## config.mk

```make
export PLATFORM = ihp-sg13g2
export DESIGN_NAME = cache_refill_ctrl
export DESIGN_NICKNAME = d
export VERILOG_FILES = /design/src/rtl/cache_refill_ctrl.sv
export SDC_FILE = /design/constraint.sdc
export NUM_CORES = 1
export LEC_CHECK = 0
export BUFFER_PORTS_ARGS = -buffer_cell sg13g2_buf_4
export CAP_MARGIN = 20
export CORE_AREA = 30 30 166 169
export DETAILED_ROUTE_END_ITERATION = 6
export DIE_AREA = 0 0 196 199
export PLACE_DENSITY_LB_ADDON = 0.08
export RECOVER_POWER = 100
export SYNTH_ARGS = -nofsm -noshare
export SYNTH_HDL_FRONTEND = slang
export SYNTH_SLANG_ARGS = --single-unit
```

## constraint.sdc

```tcl
create_clock -name clk -period 1.6 [get_ports clk]
set_clock_uncertainty 0.2 [all_clocks]
set_input_delay 0.08 -clock clk [delete_from_list [all_inputs] [get_ports clk]]
set_output_delay 0.08 -clock clk [all_outputs]
set_load 0.05 [all_outputs]
```

## src/rtl/cache_refill_ctrl.sv

```systemverilog
// Block refill engine behind the direct-mapped cache, one word per request.
// Define CRITICAL_WORD_FIRST_EN to fetch the missed word first and add crit_valid.
module cache_refill_ctrl #(
  parameter int ADDR_W          = 32,
  parameter int DATA_W          = 32,
  parameter int WORDS_PER_BLOCK = 4,
  localparam int OFF_W          = $clog2(WORDS_PER_BLOCK)
) (
  input  logic              clk,
  input  logic              rst_n,
  input  logic              miss_valid,
  input  logic [ADDR_W-1:0] miss_addr,
  output logic              miss_ready,
  output logic              mem_req_valid,
  output logic [ADDR_W-1:0] mem_req_addr,
  input  logic              mem_req_ready,
  input  logic              mem_rsp_valid,
  input  logic [DATA_W-1:0] mem_rsp_data,
  output logic              fill_we,
  output logic [ADDR_W-1:0] fill_index_addr,
  output logic [OFF_W-1:0]  fill_word_idx,
  output logic [DATA_W-1:0] fill_data,
`ifdef CRITICAL_WORD_FIRST_EN
  output logic              crit_valid,
`endif
  output logic              refill_done
);

  typedef enum logic [1:0] {
    IDLE,
    REQ,
    WAIT,
    DONE
  } state_t;

  localparam logic [OFF_W-1:0] LAST = OFF_W'(WORDS_PER_BLOCK - 1);

  state_t            state;
  state_t            state_nx;
  logic [ADDR_W-1:0] base;
  logic [OFF_W-1:0]  idx;
  logic [OFF_W-1:0]  cnt;
  logic [OFF_W-1:0]  start;
  logic              take_miss;
  logic              take_rsp;
  logic              first_fill;
  logic              unused_addr;

`ifdef CRITICAL_WORD_FIRST_EN
  assign start = miss_addr[OFF_W+1:2];
`else
  assign start = '0;
`endif

  assign unused_addr = ^miss_addr[OFF_W+1:0];

  assign take_miss = (state == IDLE) && miss_valid;
  assign take_rsp  = (state == WAIT) && mem_rsp_valid;

  always_comb begin
    state_nx = state;
    unique case (state)
      IDLE: if (miss_valid) state_nx = REQ;
      REQ:  if (mem_req_ready) state_nx = WAIT;
      WAIT: begin
        if (mem_rsp_valid)
          state_nx = (cnt == LAST) ? DONE : REQ;
      end
      DONE: state_nx = IDLE;
      default: state_nx = IDLE;
    endcase
  end

  always_ff @(posedge clk or negedge rst_n) begin
    if (!rst_n) state <= IDLE;
    else        state <= state_nx;
  end

  always_ff @(posedge clk or negedge rst_n) begin
    if (!rst_n) begin
      base <= '0;
      idx  <= '0;
      cnt  <= '0;
    end else if (take_miss) begin
      base <= {miss_addr[ADDR_W-1:OFF_W+2],
               {(OFF_W+2){1'b0}}};
      idx  <= start;
      cnt  <= '0;
    end else if (take_rsp) begin
      idx  <= idx + 1'b1;
      cnt  <= cnt + 1'b1;
    end
  end

  always_ff @(posedge clk or negedge rst_n) begin
    if (!rst_n) begin
      fill_we       <= 1'b0;
      fill_word_idx <= '0;
      fill_data     <= '0;
      first_fill    <= 1'b0;
    end else begin
      fill_we    <= take_rsp;
      first_fill <= take_rsp && (cnt == '0);
      if (take_rsp) begin
        fill_word_idx <= idx;
        fill_data     <= mem_rsp_data;
      end
    end
  end

`ifdef CRITICAL_WORD_FIRST_EN
  assign crit_valid = first_fill;
`else
  logic unused_first;
  assign unused_first = first_fill;
`endif

  // Offset bits come straight from idx, so the address cannot leave the block.
  assign mem_req_valid   = (state == REQ);
  assign mem_req_addr    = mem_req_valid
                         ? {base[ADDR_W-1:OFF_W+2], idx, 2'b00}
                         : '0;
  assign miss_ready      = (state == IDLE);
  assign refill_done     = (state == DONE);
  assign fill_index_addr = base;

endmodule

```

==> results.tsv, run 1 <==
metric	value	unit
status	finished, violations left	
violated checks	max-fanout violations	
critical path class	register to primary output	
hold crit path type	primary input to register	
Worst Reg-to-Reg Cells	4	
Setup TNS	0	ns
synthesized area per cell	25.54	um2
Placeable Area	18420	um2
Worst slew margin	0.8915	
Crit Path Max Fanout	8	
worst ir drop on vdd	0.008871	V
largest net degree at the start of global routing	17	
vias in the first global route	2841	
hold path endpoint	fill_index_addr[18]	
part of the power in combinational logic	0.439	
worst path required time	1.32	ns
commonest non-fill, non-tap cells in the layout	buf_1 (99), dfrbpq_1 (68), dlygate4sd3_1 (67)	
CTS tree	done	
RSZ-0062 raised after global routing	false	
Tap Cells	0	
Overall Power	9.048	mW
clock power share	0.140	
most common cell after layout, fill and taps aside	buf_1	
sequential fraction of the synthesis area	0.6185	
Pwr Density	1053	nW/um2
vias after detailed routing	2378	
final hold vios	0	
global-route wire length before repair	22.42	mm
worst path cell trace	nor2b_1, buf_1, buf_2, and2_1, buf_2	
Max Clk Rate	0.6731	GHz
post-place setup slack	0.3170	ns
crit-path max cell delay	0.22	ns
Seq pwr share	0.421	
Die H	199	um
max-fanout violation count	1	
synthesized flop and latch total	69	
IO Pins	171	
slew of the pin with the lowest slew margin	0.2720	ns
input/output buffers	160	
wirelength, routed	15.70	mm
worst hold stages	3	
hold_ws	0.1133	ns
Switching Fraction	0.3841	
Synth warnings	1	
CTS Sinks	69	
DR iter-0 viols	49	
DP Wirelength	12.52	mm
internal power	5.572	mW
routed vias/inst	4.883	
Critical Path Source Type	register	
nets	547	
HP Start	miss_addr[18]	
Max clock buf depth	2	
# diodes	0	
Mapped Area	5465	um2
crit path time final	1.486	ns
Final Max Slew Viols	0	
post-route ant nets	0	
clock root cell	buf_4	
crit-path most repeated cell	buf_2	
Sw Pwr	3.475	mW
R2R Setup Slk	0.24	ns
P&R area growth vs syn	57.24	%
Final WS setup	0.1143	ns
r2r startpoint	state[1]	
fillers	1082	
CTS Buf Count	17	
slowest cell on the critical path	dfrbpq_2	
die width	196	um
drt wl/cell	32.24	um
final worst-path cycle share	0.9286	
Max Cap Viol	0	
Reg-to-Reg End	fill_index_addr[27]	
cell row count	36	
Final Wtd Congestion	0.5675	
total grt overflow	0	
H-tree levels	4	
die footprint	39000	um2
Worst-Skew Late Latency	0.33	ns
drt first pass iters	3	
Starting Density	0.2967	
Arr. time, crit path	1.21	ns
Worst-path clk slew	0.03	ns
P_leak	688.1	nW
# DRC	0	
Gate Count Post-Synth	214	
Setup Buffers After CTS	0	
synth unique cells	22	
Crit. End Element	primary output	
final setup fails	0	
initial antenna violation count	0	
fraction of layout cells with a size suffix above 1	0.2361	
All-Layer GR Usage	0.05445	
Layout Cells excl Fill	487	
DP Cell Count	392	
-- synth_stat cells (all sizes together) --
| master | count | area share |
|---|---|---|
| a21o | 1 | 0.0023 |
| a21oi | 2 | 0.0033 |
| a22oi | 2 | 0.0040 |
| and2 | 32 | 0.053 |
| buf | 18 | 0.063 |
| dfrbpq | 69 | 0.62 |
| inv | 2 | 0.0020 |
| mux2 | 64 | 0.21 |
| nand2 | 5 | 0.0073 |
| nand2b | 3 | 0.0050 |
| nor2 | 2 | 0.0033 |
| nor2b | 4 | 0.0073 |
| o21ai | 9 | 0.015 |
| tielo | 1 | 0.0013 |
-- worst max-delay path, delay by kind of cell (launching register included) --
family                 cells  cell delay [ns]
buffers and inverters      3             0.40
flip-flops                 1             0.22
AND/OR/NAND/NOR            2             0.24
-- cell type report --
| class | count | area, um2 | share of cell area |
|---|---|---|---|
| clock buffer | 17 | 391.9 | 0.04561 |
| clock inverter | 11 | 59.88 | 0.006968 |
| inverter | 2 | 10.89 | 0.001267 |
| multi-input combinational | 124 | 1709 | 0.1989 |
| sequential | 69 | 3382 | 0.3936 |
| tie | 6 | 43.55 | 0.005068 |
| timing repair buffer | 258 | 2996 | 0.3486 |
-- registers in the layout, indices dropped and copies added (netlist names) --
signal,flops
fill_data,32
cnt,2
fill_word_idx,2
fill_we,1
fill_index_addr,28
state,2
idx,2
-- worst max-delay path by stage --
stage / from / end / slack (ns) / depth (start not counted)
after CTS: state[0] / mem_req_addr[20] / 0.01 / 5
after global placement: state[0] / mem_req_addr[20] / 0.32 / 5
after global routing: state[0] / mem_req_addr[30] / 0.01 / 5
final: state[0] / mem_req_addr[30] / 0.11 / 5
after detailed placement: state[0] / mem_req_addr[20] / 0.32 / 5
after floorplan: state[0] / mem_req_addr[16] / 0.38 / 5
-- what timing repair did --
| action | in CTS | in global routing |
|---|---|---|
| endpoints found under the hold margin | 73 | 0 |
| hold buffers | 67 | 0 |
| gates resized for setup | 2 | 2 |
| endpoints found under the setup margin | 19 | 25 |
-- power by group through the flow --
stage / clock network, mW / registers [mW] / logic (mW)
3_5_place_dp: 0 / 3.88 / 4.57
3_3_place_gp: 0 / 3.88 / 4.57
6_report: 1.27 / 3.81 / 3.97
2_1_floorplan: 0 / 5.03 / 1.70
5_1_grt: 1.39 / 3.90 / 4.22
4_1_cts: 1.31 / 3.88 / 4.71
-- stage by stage --
stage | instance area (um2) | util
6_report | 8593 | 0.4665
5_1_grt | 8593 | 0.4665
4_1_cts | 9259 | 0.5027
3_5_place_dp | 7709 | 0.4185
3_3_place_gp | 7709 | 0.4185
2_1_floorplan | 5501 | -
-- metal layers --
| metal | wire length (um) | GRT usage | vias up |
|---|---|---|---|
| Metal2 | 7570 | 0.1180 | 1070 |
| Metal4 | 0 | 0 | 0 |
| Metal3 | 8128 | 0.1012 | 0 |
| Metal1 | - | - | 1308 |
| Metal5 | 0 | 0 | - |
-- cell families after synthesis --
| group | Yosys count | share of synthesized area |
|---|---|---|
| compound gates | 14 | 0.02455 |
| buf+inv | 20 | 0.06541 |
| flops | 69 | 0.6185 |
| mux | 64 | 0.2141 |
| other cells | 1 | 0.001328 |
| simple gates | 46 | 0.07603 |
No activity file was read; power rests on OpenSTA's default activity.
==> inputs of run 2 (changes only) <==
CORE_AREA = 24 24 160 163   (was 30 30 166 169)
DIE_AREA = 0 0 184 187   (was 0 0 196 199)
==> results.tsv, run 2 (synthesis gave the netlist of run 1 again) <==
metric	value	unit
Worst-path clk slew	0.03	ns
RSZ-0062 raised after global routing	false	
worst ir drop on vdd	0.008271	V
Largest register FFs	32	
status	finished, violations left	
P_leak	692.3	nW
Crit Path Max Fanout	7	
global-route wire length before repair	21.43	mm
clock power share	0.140	
P&R area growth vs syn	58.40	%
Most flops, register	fill_data	
drt wl/cell	29.58	um
internal power	5.602	mW
Max Clk Rate	0.6795	GHz
max-fanout violation count	1	
Worst-Skew Late Latency	0.33	ns
Starting Density	0.2956	
final hold vios	0	
hold_ws	0.1153	ns
Setup TNS	0	ns
worst path required time	1.32	ns
Layout Cells excl Fill	490	
die footprint	34410	um2
# diodes	0	
# DRC	0	
Placeable Area	18490	um2
routed vias/inst	4.849	
fraction of layout cells with a size suffix above 1	0.2306	
FF+latch area	3382	um2
DR iter-0 viols	97	
Final Max Slew Viols	0	
crit path time final	1.472	ns
vias after detailed routing	2376	
Seq pwr share	0.421	
Arr. time, crit path	1.19	ns
input/output buffers	160	
clock root cell	buf_4	
CTS tree	done	
initial antenna violation count	0	
nets	550	
All-Layer GR Usage	0.05876	
Worst slew margin	0.8898	
final setup fails	0	
DP Cell Count	394	
H-tree levels	4	
drt first pass iters	4	
fillers	1071	
Switching Fraction	0.3816	
CTS Sinks	69	
Final Wtd Congestion	0.5733	
Setup Buffers After CTS	0	
Tap Cells	0	
Crit. End Element	primary output	
wirelength, routed	14.50	mm
cell row count	36	
part of the power in combinational logic	0.439	
Die H	187	um
commonest non-fill, non-tap cells in the layout	buf_1 (103), buf_4 (70), dfrbpq_1 (68), dlygate4sd3_1 (68), mux2_1 (59)	
final worst-path cycle share	0.9198	
R2R Setup Slk	0.16	ns
multi-input combinational cell area	1713	um2
Max clock buf depth	2	
DP Wirelength	11.28	mm
slew of the pin with the lowest slew margin	0.2762	ns
die width	184	um
IO Pins	171	
hold crit path type	register to register	
Critical Path Source Type	register	
critical path class	register to primary output	
most common cell after layout, fill and taps aside	buf_1	
largest net degree at the start of global routing	17	
total grt overflow	0	
violated checks	max-fanout violations	
Max Cap Viol	0	
Sw Pwr	3.457	mW
CTS Buf Count	17	
post-route ant nets	0	
Pwr Density	1047	nW/um2
vias in the first global route	2813	
run 2: cell count changes in the layout (fill, tap and decap cells not counted):
cell           before  now
buf_2              28   20
buf_4              65   70
buf_1              99  103
dlygate4sd2_1       0    1
dlygate4sd3_1      67   68
nor2b_1             4    3
nor2b_2             0    1
run 2: worst paths after layout:
| kind | startpoint | endpoint | cells past startpoint |
|---|---|---|---|
| max in group asynchronous | rst_n | fill_data[29] | 4 |
| hold reg to reg | fill_data[21] | fill_data[21] | 1 |
| min in group asynchronous | rst_n | fill_word_idx[1] | 3 |
| setup / recovery | state[0] | mem_req_addr[16] | 5 |
| setup reg to reg | state[1] | fill_index_addr[7] | 4 |
| hold / removal | fill_data[21] | fill_data[21] | 1 |
run 2: critical path, stage by stage (launching register included):
cell and delay, ns:
dfrbpq_2 0.20, nor2b_2 0.14, buf_1 0.13, buf_2 0.13, and2_1 0.10, buf_2 0.15
run 2: area by class of cell:
cell class	instances	share of cell area
clock buffer	17	0.04527
clock inverter	11	0.006917
inverter	2	0.001258
multi-input combinational	124	0.1979
sequential	69	0.3907
tie	6	0.005030
timing repair buffer	261	0.3530
run 2: metal layers:
metal,GRT usage,vias up,routed length (um)
Metal1,-,1316,-
Metal4,0,0,63
Metal5,0,-,0
Metal3,0.1054,4,7239
Metal2,0.1324,1056,7191
run 2: metrics by stage:
step | power, mW | area (um2) | setup WS, ns | util
after floorplan | 6.732 | 5501 | 0.3838 | -
after global placement | 8.382 | 7720 | 0.2928 | 0.4176
after detailed placement | 8.389 | 7720 | 0.2798 | 0.4176
after CTS | 9.850 | 9288 | 0.03673 | 0.5025
after global routing | 9.508 | 8657 | 0.01897 | 0.4683
final | 9.060 | 8657 | 0.1284 | 0.4683
run 2: power groups by stage:
stage / clock (mW) / sequential [mW] / combinational (mW)
4_1_cts: 1.30 / 3.88 / 4.67
3_5_place_dp: 0 / 3.89 / 4.50
3_3_place_gp: 0 / 3.88 / 4.50
2_1_floorplan: 0 / 5.03 / 1.70
5_1_grt: 1.39 / 3.91 / 4.21
6_report: 1.27 / 3.82 / 3.98
run 2: repair_timing:
item                                    4_1_cts  5_1_grt
hold buffers                                 68        0
pin swaps                                     0        0
endpoints found under the setup margin       14       14
resized for setup                             2        4
endpoints found under the hold margin        82        0
==> inputs of run 3 (changes only) <==
ABC_AREA = 1   (was not set)
CORE_AREA = 24 24 162 165   (was 24 24 160 163)
DIE_AREA = 0 0 186 189   (was 0 0 184 187)
==> results.tsv, run 3 <==
metric	value	unit
CTS Buf Count	17	
RSZ-0062 raised after global routing	false	
# DRC	0	
status	finished, violations left	
Most flops, register	fill_data	
HP Start	fill_data[17]	
synth unique cells	21	
Worst-Skew Late Latency	0.34	ns
Worst slew margin	0.9004	
wirelength, routed	15.09	mm
crit path time final	1.469	ns
Max Cap Viol	0	
Reg-to-Reg End	fill_data[23]	
hold crit path type	register to register	
Post-synth top cells	nand2_1 (71), dfrbpq_1 (69), inv_1 (67)	
most common flop cell mapped by yosys	dfrbpq_1	
Crit. End Element	primary output	
Tap Cells	0	
vias after detailed routing	2918	
slowest cell on the critical path	dfrbpq_1	
drt first pass iters	4	
CTS tree	done	
Final Util	0.4995	
fraction of layout cells with a size suffix above 1	0.1938	
hold path endpoint	fill_data[17]	
Setup TNS	0	ns
largest family of logic cells by synthesized area	simple AND/OR/NAND/NOR gates	
total grt overflow	0	
routed vias/inst	4.559	
xor/xnor cell area share of the yosys netlist	0.005173	
synthesized flop and latch total	69	
Worst-path clk slew	0.03	ns
worst path required time	1.32	ns
IO Pins	171	
die footprint	35150	um2
top cell type's share of synthesized area	0.6023	
final worst-path cycle share	0.9180	
crit-path max cell delay	0.21	ns
clock root cell	buf_4	
vias in the first global route	3188	
Final Max Slew Viols	0	
Synth warnings	1	
nets	700	
WP buf/inv	4	
Overall Power	8.758	mW
# diodes	0	
Max clock buf depth	2	
P&R area growth vs syn	66.86	%
P_leak	661.2	nW
cell row count	36	
synthesized area per cell	16.27	um2
worst path cell trace	inv_1, nand2_2, buf_2, buf_1, nor2b_1, buf_4	
Worst Reg-to-Reg Cells	7	
count leader, synth	nand2_1	
slew of the pin with the lowest slew margin	0.2498	ns
Placeable Area	18750	um2
critical path class	register to primary output	
All-Layer GR Usage	0.05966	
DP Wirelength	11.78	mm
kind of cell adding the most delay to the critical path	buffers and inverters	
post-place setup slack	0.3267	ns
mux contribution to synthesized area	0	
drt wl/cell	23.57	um
commonest non-fill, non-tap cells in the layout	buf_4 (100), buf_1 (98), dlygate4sd3_1 (84)	
Max Clk Rate	0.6808	GHz
Pwr Density	935.2	nW/um2
worst hold stages	2	
r2r startpoint	state[0]	
post-synth top area cell	dfrbpq_1	
die width	186	um
R2R Setup Slk	0.14	ns
Largest register FFs	32	
DR iter-0 viols	103	
final setup fails	0	
input/output buffers	160	
Mapped Area	5612	um2
Crit Path Max Fanout	7	
hold_ws	0.08460	ns
sequential fraction of the synthesis area	0.6023	
global-route wire length before repair	22.64	mm
Gate Count Post-Synth	345	
max-fanout violation count	1	
Final WS setup	0.1312	ns
final hold vios	0	
CTS Sinks	69	
initial antenna violation count	0	
most common cell after layout, fill and taps aside	buf_4	
post-route ant nets	0	
Arr. time, crit path	1.19	ns
Starting Density	0.2994	
compound-gate portion of the synthesized area	0.1035	
synth top area cells	dfrbpq_1 (60%), o21ai_1 (10%), nand2_1 (9.2%)	
Die H	189	um
simple-gate share of the synthesized area	0.1691	
worst ir drop on vdd	0.008721	V
H-tree levels	4	
largest net degree at the start of global routing	17	
Final Wtd Congestion	0.5551	
violated checks	max-fanout violations	
Critical Path Source Type	register	
-- run 3: cell types whose count changed after synthesis, moves of 4 or more --
cell     previous run  this run
buf_16              4         0
o21ai_1             9        63
nand2_1             4        71
nor2b_1             3        29
nand3_1             0         9
inv_1               2        67
buf_1               6        10
mux2_2              5         0
and2_1             32         0
buf_4               1         8
mux2_1             59         0
-- run 3: area by class of cell --
class,count,area [um2]
timing repair buffer,286,3565
tie,6,43.55
clock inverter,11,59.88
clock buffer,17,391.9
sequential,69,3380
multi-input combinational,184,1559
inverter,67,364.7
fill,1113,9382
-- run 3: cell families (layout without fill, tap and decap cells) --
group                  count (synthesis)  after routing
AO/OA/AOI/OAI                         64             64
flip-flops                            69             69
buffers and inverters                 91            381
AND/OR/NAND/NOR                      118            118
XOR/XNOR                               2              2
other                                  1              6
-- run 3: worst max path at each step --
stage	from	endpoint	cells past startpoint
after floorplan	state[1]	mem_req_addr[10]	4
after global placement	state[0]	fill_data[17]	7
after detailed placement	state[0]	fill_data[19]	7
after CTS	state[1]	mem_req_addr[8]	6
after global routing	state[0]	fill_data[23]	7
final	state[1]	mem_req_addr[20]	6
-- run 3: stage by stage --
step	instances	instance area [um2]
after floorplan	350	5648
after global placement	525	7971
after detailed placement	525	7971
after CTS	637	9794
after global routing	640	9364
final	640	9364
-- run 3: timing repair --
item,CTS,global route
setup buffers,0,3
resized for setup,0,5
hold buffers,84,0
endpoints found under the setup margin,0,21
hold endpoints to repair,82,0
-- run 3: report_power, final --
| group | internal (mW) | switching (mW) | total (mW) |
|---|---|---|---|
| Clock | 0.774 | 0.484 | 1.26 |
| Combinational | 1.35 | 2.49 | 3.83 |
| Sequential | 3.38 | 0.287 | 3.67 |
| Total | 5.50 | 3.26 | 8.76 |
-- run 3: per-layer routing --
| metal | routed length, um | global-route usage |
|---|---|---|
| Metal4 | 33 | 0 |
| Metal3 | 6927 | 0.09835 |
| Metal5 | 0 | 0 |
| Metal2 | 8124 | 0.1446 |
-- run 3: worst reg2reg max path: cells and delay by family, from the launching register on --
| kind | cells | stage delay [ns] |
|---|---|---|
| DFF | 1 | 0.23 |
| buffers and inverters | 4 | 0.78 |
| and+or+nand+nor | 2 | 0.10 |
| AOI/OAI and AO/OA | 1 | 0.04 |
